<file path="src/rtl/fib_pkg.sv">
// Shared types and helpers for the NDN FIB longest-prefix-match table.
// Optional feature macro used by the table: FIB_RR_REPLACE_EN.
package fib_pkg;

   localparam int unsigned FIB_PREFIX_W = 64;
   localparam int unsigned FIB_LEN_W    = 7;
   localparam int unsigned FIB_FACE_W   = 4;
   localparam int unsigned FIB_DEPTH    = 16;
   localparam int unsigned FIB_MAX_W    = 128;

   typedef struct packed {
      logic                    valid;
      logic [FIB_PREFIX_W-1:0] prefix;
      logic [FIB_LEN_W-1:0]    len;
      logic [FIB_FACE_W-1:0]   face;
   } fib_entry_t;

   typedef enum logic [2:0] {
      IDLE,
      LSCAN,
      RESP,
      WSCAN,
      WRITE
   } fib_state_t;

   // Ones in the top 'len' bits of a 'width'-bit field (low-aligned in the result).
   function automatic logic [FIB_MAX_W-1:0] len_to_mask(input int unsigned len,
                                                       input int unsigned width);
      logic [FIB_MAX_W-1:0] m;
      m = '0;
      for (int unsigned i = 0; i < FIB_MAX_W; i++) begin
         m[i] = (i < width) && ((i + len) >= width);
      end
      return m;
   endfunction

   function automatic int unsigned clamp_len(input int unsigned len,
                                             input int unsigned width);
      return (len > width) ? width : len;
   endfunction

endpackage

</file>
<file path="src/rtl/fib_prefix_match.sv">
// Combinational compare of one stored route against a lookup/write key.
// o_match: route covers the key; o_exact: same (prefix, len).
module fib_prefix_match
   import fib_pkg::*;
#(
   parameter int unsigned PREFIX_W = 64,
   parameter int unsigned LEN_W    = 7
) (
   input  logic                i_e_valid,
   input  logic [PREFIX_W-1:0] i_e_prefix,
   input  logic [LEN_W-1:0]    i_e_len,
   input  logic [PREFIX_W-1:0] i_k_prefix,
   input  logic [LEN_W-1:0]    i_k_len,
   output logic                o_match,
   output logic                o_exact
);

   logic [PREFIX_W-1:0] w_mask;

   always_comb begin
      w_mask  = PREFIX_W'(len_to_mask(32'(i_e_len), PREFIX_W));
      o_match = i_e_valid && (i_e_len <= i_k_len) &&
                (((i_e_prefix ^ i_k_prefix) & w_mask) == '0);
      o_exact = i_e_valid && (i_e_len == i_k_len) && (i_e_prefix == i_k_prefix);
   end

endmodule

</file>
<file path="src/rtl/fib_lpm_table.sv">
// FIB route table: sequential-scan longest-prefix-match lookup plus insert/update/delete.
// Define FIB_RR_REPLACE_EN to overwrite a round-robin victim when inserting into a full table.
module fib_lpm_table
   import fib_pkg::*;
#(
   parameter int unsigned PREFIX_W = 64,
   parameter int unsigned LEN_W    = 7,
   parameter int unsigned DEPTH    = 16,
   parameter int unsigned FACE_W   = 4
) (
   input  logic                       clk,
   input  logic                       rst,
   input  logic                       lkp_valid,
   output logic                       lkp_ready,
   input  logic [PREFIX_W-1:0]        lkp_prefix,
   input  logic [LEN_W-1:0]           lkp_len,
   output logic                       rsp_valid,
   input  logic                       rsp_ready,
   output logic                       rsp_hit,
   output logic [PREFIX_W-1:0]        rsp_prefix,
   output logic [LEN_W-1:0]           rsp_len,
   output logic [FACE_W-1:0]          rsp_face,
   input  logic                       ins_valid,
   output logic                       ins_ready,
   input  logic                       ins_del,
   input  logic [PREFIX_W-1:0]        ins_prefix,
   input  logic [LEN_W-1:0]           ins_len,
   input  logic [FACE_W-1:0]          ins_face,
   output logic                       ins_done,
   output logic                       ins_err,
   output logic [$clog2(DEPTH+1)-1:0] occupancy
);

   localparam int unsigned IDX_W = $clog2(DEPTH);
   localparam int unsigned OCC_W = $clog2(DEPTH+1);

   fib_state_t r_state, w_next;
   logic       r_live;

   logic                r_valid  [DEPTH];
   logic [PREFIX_W-1:0] r_prefix [DEPTH];
   logic [LEN_W-1:0]    r_len    [DEPTH];
   logic [FACE_W-1:0]   r_face   [DEPTH];

   logic [IDX_W-1:0]    r_idx;
   logic [PREFIX_W-1:0] r_key_prefix;
   logic [LEN_W-1:0]    r_key_len;
   logic [FACE_W-1:0]   r_key_face;
   logic                r_key_del;

   logic                r_best_hit;
   logic [PREFIX_W-1:0] r_best_prefix;
   logic [LEN_W-1:0]    r_best_len;
   logic [FACE_W-1:0]   r_best_face;

   logic                r_exact_found, r_free_found;
   logic [IDX_W-1:0]    r_exact_idx, r_free_idx;

   logic                r_rsp_valid, r_rsp_hit;
   logic [PREFIX_W-1:0] r_rsp_prefix;
   logic [LEN_W-1:0]    r_rsp_len;
   logic [FACE_W-1:0]   r_rsp_face;
   logic [OCC_W-1:0]    r_occ;

   logic                w_last, w_ins_acc, w_lkp_acc, w_match, w_exact;
   logic [LEN_W-1:0]    w_acc_len;
   logic [PREFIX_W-1:0] w_acc_prefix;
   logic                w_do_upd, w_do_fill, w_do_del, w_do_repl, w_err, w_wr_en;
   logic [IDX_W-1:0]    w_wr_idx;

   assign w_last    = (r_idx == IDX_W'(DEPTH-1));
   assign ins_ready = r_live && (r_state == IDLE);
   assign lkp_ready = r_live && (r_state == IDLE) && !ins_valid;
   assign w_ins_acc = ins_valid && ins_ready;
   assign w_lkp_acc = lkp_valid && lkp_ready;

   // Accepted key is normalised once: length clamped, bits below length zeroed.
   assign w_acc_len    = LEN_W'(clamp_len(32'(w_ins_acc ? ins_len : lkp_len), PREFIX_W));
   assign w_acc_prefix = (w_ins_acc ? ins_prefix : lkp_prefix) &
                         PREFIX_W'(len_to_mask(32'(w_acc_len), PREFIX_W));

   fib_prefix_match #(
      .PREFIX_W(PREFIX_W),
      .LEN_W   (LEN_W)
   ) u_match (
      .i_e_valid (r_valid[r_idx]),
      .i_e_prefix(r_prefix[r_idx]),
      .i_e_len   (r_len[r_idx]),
      .i_k_prefix(r_key_prefix),
      .i_k_len   (r_key_len),
      .o_match   (w_match),
      .o_exact   (w_exact)
   );

   assign w_do_upd  = !r_key_del && r_exact_found;
   assign w_do_fill = !r_key_del && !r_exact_found && r_free_found;
   assign w_do_del  = r_key_del && r_exact_found;

`ifdef FIB_RR_REPLACE_EN
   logic [IDX_W-1:0] r_victim;

   assign w_do_repl = !r_key_del && !r_exact_found && !r_free_found;
   assign w_err     = r_key_del && !r_exact_found;
   assign w_wr_idx  = w_do_upd ? r_exact_idx : (w_do_fill ? r_free_idx : r_victim);

   always_ff @(posedge clk or negedge rst) begin
      if (!rst) begin
         r_victim <= '0;
      end else if ((r_state == WRITE) && w_do_repl) begin
         r_victim <= (r_victim == IDX_W'(DEPTH-1)) ? '0 : r_victim + IDX_W'(1);
      end
   end
`else
   assign w_do_repl = 1'b0;
   assign w_err     = r_key_del ? !r_exact_found : (!r_exact_found && !r_free_found);
   assign w_wr_idx  = w_do_upd ? r_exact_idx : r_free_idx;
`endif

   assign w_wr_en = (r_state == WRITE) && (w_do_upd || w_do_fill || w_do_repl);

   always_comb begin
      w_next = r_state;
      case (r_state)
         IDLE:    if (w_ins_acc) w_next = WSCAN;
                  else if (w_lkp_acc) w_next = LSCAN;
         LSCAN:   if (w_last) w_next = RESP;
         RESP:    if (r_rsp_valid && rsp_ready) w_next = IDLE;
         WSCAN:   if (w_last) w_next = WRITE;
         WRITE:   w_next = IDLE;
         default: w_next = IDLE;
      endcase
   end

   always_ff @(posedge clk or negedge rst) begin
      if (!rst) r_state <= IDLE;
      else      r_state <= w_next;
   end

   always_ff @(posedge clk or negedge rst) begin
      if (!rst) begin
         for (int unsigned i = 0; i < DEPTH; i++) r_valid[i] <= 1'b0;
      end else if (r_state == WRITE) begin
         if (w_wr_en)       r_valid[w_wr_idx]    <= 1'b1;
         else if (w_do_del) r_valid[r_exact_idx] <= 1'b0;
      end
   end

   // Route payload needs no reset; only the valid bits define table contents.
   always_ff @(posedge clk) begin
      if (w_wr_en) begin
         r_prefix[w_wr_idx] <= r_key_prefix;
         r_len[w_wr_idx]    <= r_key_len;
         r_face[w_wr_idx]   <= r_key_face;
      end
   end

   always_ff @(posedge clk or negedge rst) begin
      if (!rst) begin
         r_live        <= 1'b0;
         r_idx         <= '0;
         r_key_prefix  <= '0;
         r_key_len     <= '0;
         r_key_face    <= '0;
         r_key_del     <= 1'b0;
         r_best_hit    <= 1'b0;
         r_best_prefix <= '0;
         r_best_len    <= '0;
         r_best_face   <= '0;
         r_exact_found <= 1'b0;
         r_exact_idx   <= '0;
         r_free_found  <= 1'b0;
         r_free_idx    <= '0;
         r_rsp_valid   <= 1'b0;
         r_rsp_hit     <= 1'b0;
         r_rsp_prefix  <= '0;
         r_rsp_len     <= '0;
         r_rsp_face    <= '0;
         r_occ         <= '0;
      end else begin
         r_live <= 1'b1;
         case (r_state)
            IDLE: begin
               if (w_ins_acc || w_lkp_acc) begin
                  r_key_prefix  <= w_acc_prefix;
                  r_key_len     <= w_acc_len;
                  r_key_face    <= ins_face;
                  r_key_del     <= w_ins_acc && ins_del;
                  r_idx         <= '0;
                  r_best_hit    <= 1'b0;
                  r_best_prefix <= '0;
                  r_best_len    <= '0;
                  r_best_face   <= '0;
                  r_exact_found <= 1'b0;
                  r_free_found  <= 1'b0;
               end
            end
            LSCAN: begin
               if (w_match && (!r_best_hit || (r_len[r_idx] > r_best_len))) begin
                  r_best_hit    <= 1'b1;
                  r_best_prefix <= r_prefix[r_idx];
                  r_best_len    <= r_len[r_idx];
                  r_best_face   <= r_face[r_idx];
               end
               r_idx <= w_last ? '0 : r_idx + IDX_W'(1);
            end
            RESP: begin
               if (!r_rsp_valid) begin
                  r_rsp_valid  <= 1'b1;
                  r_rsp_hit    <= r_best_hit;
                  r_rsp_prefix <= r_best_prefix;
                  r_rsp_len    <= r_best_len;
                  r_rsp_face   <= r_best_face;
               end else if (rsp_ready) begin
                  r_rsp_valid  <= 1'b0;
                  r_rsp_hit    <= 1'b0;
                  r_rsp_prefix <= '0;
                  r_rsp_len    <= '0;
                  r_rsp_face   <= '0;
               end
            end
            WSCAN: begin
               if (w_exact && !r_exact_found) begin
                  r_exact_found <= 1'b1;
                  r_exact_idx   <= r_idx;
               end
               if (!r_valid[r_idx] && !r_free_found) begin
                  r_free_found <= 1'b1;
                  r_free_idx   <= r_idx;
               end
               r_idx <= w_last ? '0 : r_idx + IDX_W'(1);
            end
            WRITE: begin
               if (w_do_fill)     r_occ <= r_occ + OCC_W'(1);
               else if (w_do_del) r_occ <= r_occ - OCC_W'(1);
            end
            default: ;
         endcase
      end
   end

   assign rsp_valid  = r_rsp_valid;
   assign rsp_hit    = r_rsp_hit;
   assign rsp_prefix = r_rsp_prefix;
   assign rsp_len    = r_rsp_len;
   assign rsp_face   = r_rsp_face;
   assign ins_done   = (r_state == WRITE);
   assign ins_err    = ins_done && w_err;
   assign occupancy  = r_occ;

endmodule
</file>
<file path="config.mk">
export PLATFORM = asap7
export DESIGN_NAME = fib_lpm_table
export DESIGN_NICKNAME = d
export VERILOG_FILES = /design/src/rtl/fib_pkg.sv /design/src/rtl/fib_prefix_match.sv /design/src/rtl/fib_lpm_table.sv
export SDC_FILE = /design/constraint.sdc
export NUM_CORES = 2
export LEC_CHECK = 0
export BUFFER_PORTS_ARGS = -buffer_cell BUFx2_ASAP7_75t_R
export CORE_UTILIZATION = 50
export CORNER = TC
export CTS_CLUSTER_DIAMETER = 5
export CTS_CLUSTER_SIZE = 16
export DETAILED_ROUTE_END_ITERATION = 6
export PLACE_DENSITY_LB_ADDON = 0.08
export SYNTH_ARGS = -nofsm -noshare
export SYNTH_HDL_FRONTEND = slang
export SYNTH_SLANG_ARGS = --single-unit
</file>
<file path="constraint.sdc">
# times in ps, capacitances in fF
create_clock -name clk -period 1080 [get_ports clk]
set_clock_uncertainty 5 [all_clocks]
set_input_delay 108 -clock clk [delete_from_list [all_inputs] [get_ports clk]]
set_output_delay 108 -clock clk [all_outputs]
set_load 1 [all_outputs]
</file>
==> impl_metrics.sql <==
INSERT INTO impl_metrics (metric_group, metric, value, unit) VALUES
('status', 'status', 'complete, but fails checks', ''),
('status', 'failed_checks', 'slew limit', ''),
('placement', 'cell_area_placed', '0.001038', 'mm²'),
('layout', 'layout.area.seq', '451.5', 'µm²'),
('layout', 'area.growth.synth_to_final', '12.16', '%'),
('global_routing', 'global_route.overflow_total', '0', ''),
('cts', 'clock_tree.buffer_depth', '3', ''),
('die', 'num_rows', '168', ''),
('setup_path', 'worst-path-stages', '15', ''),
('placement', 'gp_routability_congestion', '0.6286', ''),
('global_routing', 'grt_first_pass_wirelength', '42.43', 'mm'),
('synthesis', 'synth.ff_latch_count', '1468', ''),
('placement', 'placement.io_buffers', '237', ''),
('timing', 'worst-slew-pin-transition', '352.8', 'ps'),
('synthesis', 'synthesis.instances', '7837', ''),
('die', 'die_x', '47.63', 'µm'),
('cts', 'cts_tree', 'built', ''),
('synthesis', 'synth.distinct_cells', '47', ''),
('die', 'ios', '238', ''),
('global_routing', 'via_count_of_the_first_global_routing_pass', '65110', ''),
('cts', 'clock_sink_count', '1468', ''),
('setup_path', 'path_delay_family', 'simple AND/OR/NAND/NOR gates', ''),
('drt', 'number_of_nets_with_antenna_violations_after_routing', '0', ''),
('timing', 'post_layout_minimum_cycle_time', '992.4', 'ps'),
('die', 'start_util', '0.5035', ''),
('drt', 'wl_m4', '3.209', 'mm'),
('drt', 'routed_wl', '30.11', 'mm'),
('setup_path', 'critPathRequiredTime', '1166', 'ps'),
('drt', 'dr.first_iter.drc_count', '1789', ''),
('drt', 'drt_first_pass_iters', '6', ''),
('cts', 'clkLatencyLatePin', '126', 'ps'),
('drt', 'drc', '0', ''),
('timing', 'setup_viol', '0', ''),
('setup_path', 'max_stage_delay', '108', 'ps'),
('drt', 'dr_wl_m3', '15.12', 'mm'),
('synthesis', 'synthesis.yosys.warnings', '1', ''),
('setup_path', 'ff2ff_path_depth', '15', ''),
('die', 'placeable_core_region', '0.002067', 'mm²'),
('layout', 'insertedDiodeCount', '0', ''),
('global_routing', 'global_route.usage.total', '0.1543', ''),
('cts', 'post-cts-setup-buffer-count', '0', ''),
('layout', 'layout.cell_area.non_filler', '0.001168', 'mm²'),
('timing', 'final_max_slew_violation_count', '116', ''),
('setup_path', 'path_buf_inv', '4', ''),
('die', 'fp.dieH', '47.63', 'µm'),
('pwr', 'power_density', '8087', 'mW/mm²'),
('hold_path', 'timing.hold.worst.class', 'primary input to async pin', ''),
('setup_path', 'arrival', '1079', 'ps'),
('cts', 'cts_htree_levels', '4', ''),
('drt', 'via_count', '75980', ''),
('layout', 'final.fill_count', '10330', ''),
('die', 'die_area', '0.002268', 'mm²'),
('timing', 'grt_setup_unrepaired', 'false', ''),
('timing', 'final_hold_viol_count', '0', ''),
('timing', 'setup_total_negative_slack', '0', 'ps'),
('placement', 'hpwlAfterDp', '17.58', 'mm'),
('timing', 'min_period_over_period', '0.9189', ''),
('pwr', 'total_design_power', '0.009442', 'W'),
('setup_path', 'crit_path_max_fanout', '77', ''),
('synthesis', 'synth_async_sr_flop_share', '0.1826', ''),
('global_routing', 'maximum_number_of_pins_on_one_net_before_global_route_repair', '179', ''),
('layout', 'multi_input_area', '514.9', 'µm²'),
('cts', 'numCtsBuffers', '202', ''),
('setup_path', 'timing_worst_setup_path_type', 'register to register', ''),
('synthesis', 'synth.cell_area', '0.001041', 'mm²'),
('cts', 'cts.clk_slew.worst_paths', '13', 'ps'),
('cts', 'clock-root-buffer', 'BUFx16f_ASAP7_75t_R', ''),
('cts', 'postCtsResizedCells', '0', ''),
('flow_run', 'maxCapViolCount', '0', ''),
('pwr', 'static-leakage-power', '1169', 'nW'),
('timing', 'maximum_clock_frequency', '1008', 'MHz');
## worst register-to-register path, stage by stage (launching register included)
cell	delay, ps
DFFASRHQNx1_ASAP7_75t_R	108
INVx5_ASAP7_75t_R	60
BUFx10_ASAP7_75t_R	77
BUFx24_ASAP7_75t_R	71
OA211x2_ASAP7_75t_R	152
OR3x1_ASAP7_75t_R	31
AO21x1_ASAP7_75t_R	24
NAND2x1_ASAP7_75t_R	30
XNOR2x2_ASAP7_75t_R	46
OR3x1_ASAP7_75t_R	34
AO32x1_ASAP7_75t_R	32
OR5x1_ASAP7_75t_R	47
OR5x1_ASAP7_75t_R	57
NOR2x2_ASAP7_75t_R	54
BUFx6f_ASAP7_75t_R	76
OA21x2_ASAP7_75t_R	61
## power breakdown
part / switching (W) / total (W) / internal, W
clock: 0.000936 / 0.00316 / 0.00223
combinational: 0.00190 / 0.00352 / 0.00162
sequential: 0.000345 / 0.00275 / 0.00241
total: 0.00318 / 0.00944 / 0.00626
## what timing repair did
item / in CTS / in global routing
endpoints found under the setup margin: 0 / 0
hold buffers: 14 / 0
hold endpoints to repair: 78 / 0
## through the flow
stage	instances	setup slack, ps	util
CTS	8514	132.0	0.5637
global route	8519	83.19	0.5648
global placement	8118	170.7	0.5023
detailed placement	8118	149.7	0.5023
finish	8519	87.60	0.5648
floorplan	8105	448.1	-
## final cells by class
class,instances,area share
repair buffers,357,0.02855
well taps,421,0.01051
inverters,401,0.01528
multi-input cells,5221,0.4410
flip-flops and latches,1468,0.3867
tie cells,269,0.01008
clock inverters,115,0.01943
clock buffers,267,0.08846
## layout by cell type (no fill, tap or decap), drive strengths merged, types with 2 or more instances in the layout
cell type     n
AND2        285
MAJ           9
AND3        248
XOR2          2
AND4         11
AO32         58
OR5          12
OA222        12
OAI21        82
OA33          4
AO21        696
BUF         624
AO33         51
INV         474
OA22         11
OA211       292
OR2         131
OA221         2
NAND2      1371
NOR2         71
DFFASRHQN   268
AO22         15
DFFHQN     1200
OR3         196
FA            3
TIEHI       269
AOI211       19
OAI22       103
CKINVDC      42
OA21       1200
OR4          50
AO221        24
NOR3          3
XNOR2        65
AOI21       192
## cell families after synthesis
group / share of synthesized area
buffers and inverters: 0.07159
xor gates and xnor gates: 0.01032
and+or+nand+nor: 0.2014
AOI/OAI and AO/OA: 0.2812
DFF: 0.4337
adders and majority gates: 0.001723
other: 0.00004202
## worst paths after layout
kind | start | endpoint | slack, ps
min reg2reg | r_best_prefix[32] | rsp_prefix[32] | 47
max reg2reg | r_idx[1] | r_best_prefix[63] | 88
max | r_idx[1] | r_best_prefix[63] | 88
min | rst | rsp_prefix[55] | 21
max in group asynchronous | rst | r_key_prefix[0] | 873
min in group clk | ins_del | r_key_del | 23
## per-layer routing
metal,global-route usage,share of wire,vias up
M7,0,0.00010,-
M6,0,0,2
M5,0.03089,0.031,2
M4,0.03420,0.11,738
M3,0.3272,0.50,5294
M2,0.3574,0.36,43330
M1,-,-,26620
## sequential cells by signal, summed over array words and instances (netlist names), 3 cells and up
name           flops
rsp_len            7
r_len            112
r_face            64
r_key_face         4
r_state            3
r_free_idx         4
r_valid           16
r_key_len          7
rsp_prefix        64
rsp_face           4
r_best_prefix     64
r_best_len         7
r_idx              4
r_exact_idx        4
occupancy          5
r_key_prefix      64
r_prefix        1024
r_best_face        4
## Yosys cell counts (65+ instances only)
library cell | n | area, µm²
AND2x2_ASAP7_75t_R | 284 | 24.84
AND3x1_ASAP7_75t_R | 248 | 21.70
AO21x1_ASAP7_75t_R | 696 | 60.89
AOI21x1_ASAP7_75t_R | 192 | 22.39
BUFx2_ASAP7_75t_R | 688 | 50.16
DFFASRHQNx1_ASAP7_75t_R | 268 | 101.6
DFFHQNx1_ASAP7_75t_R | 1200 | 349.9
INVx1_ASAP7_75t_R | 398 | 17.41
NAND2x1_ASAP7_75t_R | 1371 | 119.9
NOR2x1_ASAP7_75t_R | 69 | 6.036
OA211x2_ASAP7_75t_R | 292 | 34.06
OA21x2_ASAP7_75t_R | 1200 | 122.5
OAI21x1_ASAP7_75t_R | 82 | 9.564
OAI22x1_ASAP7_75t_R | 103 | 15.02
OR2x2_ASAP7_75t_R | 131 | 11.46
OR3x1_ASAP7_75t_R | 196 | 17.15
XNOR2x2_ASAP7_75t_R | 65 | 10.42
Note: power is estimated with default switching activity, not from simulation.
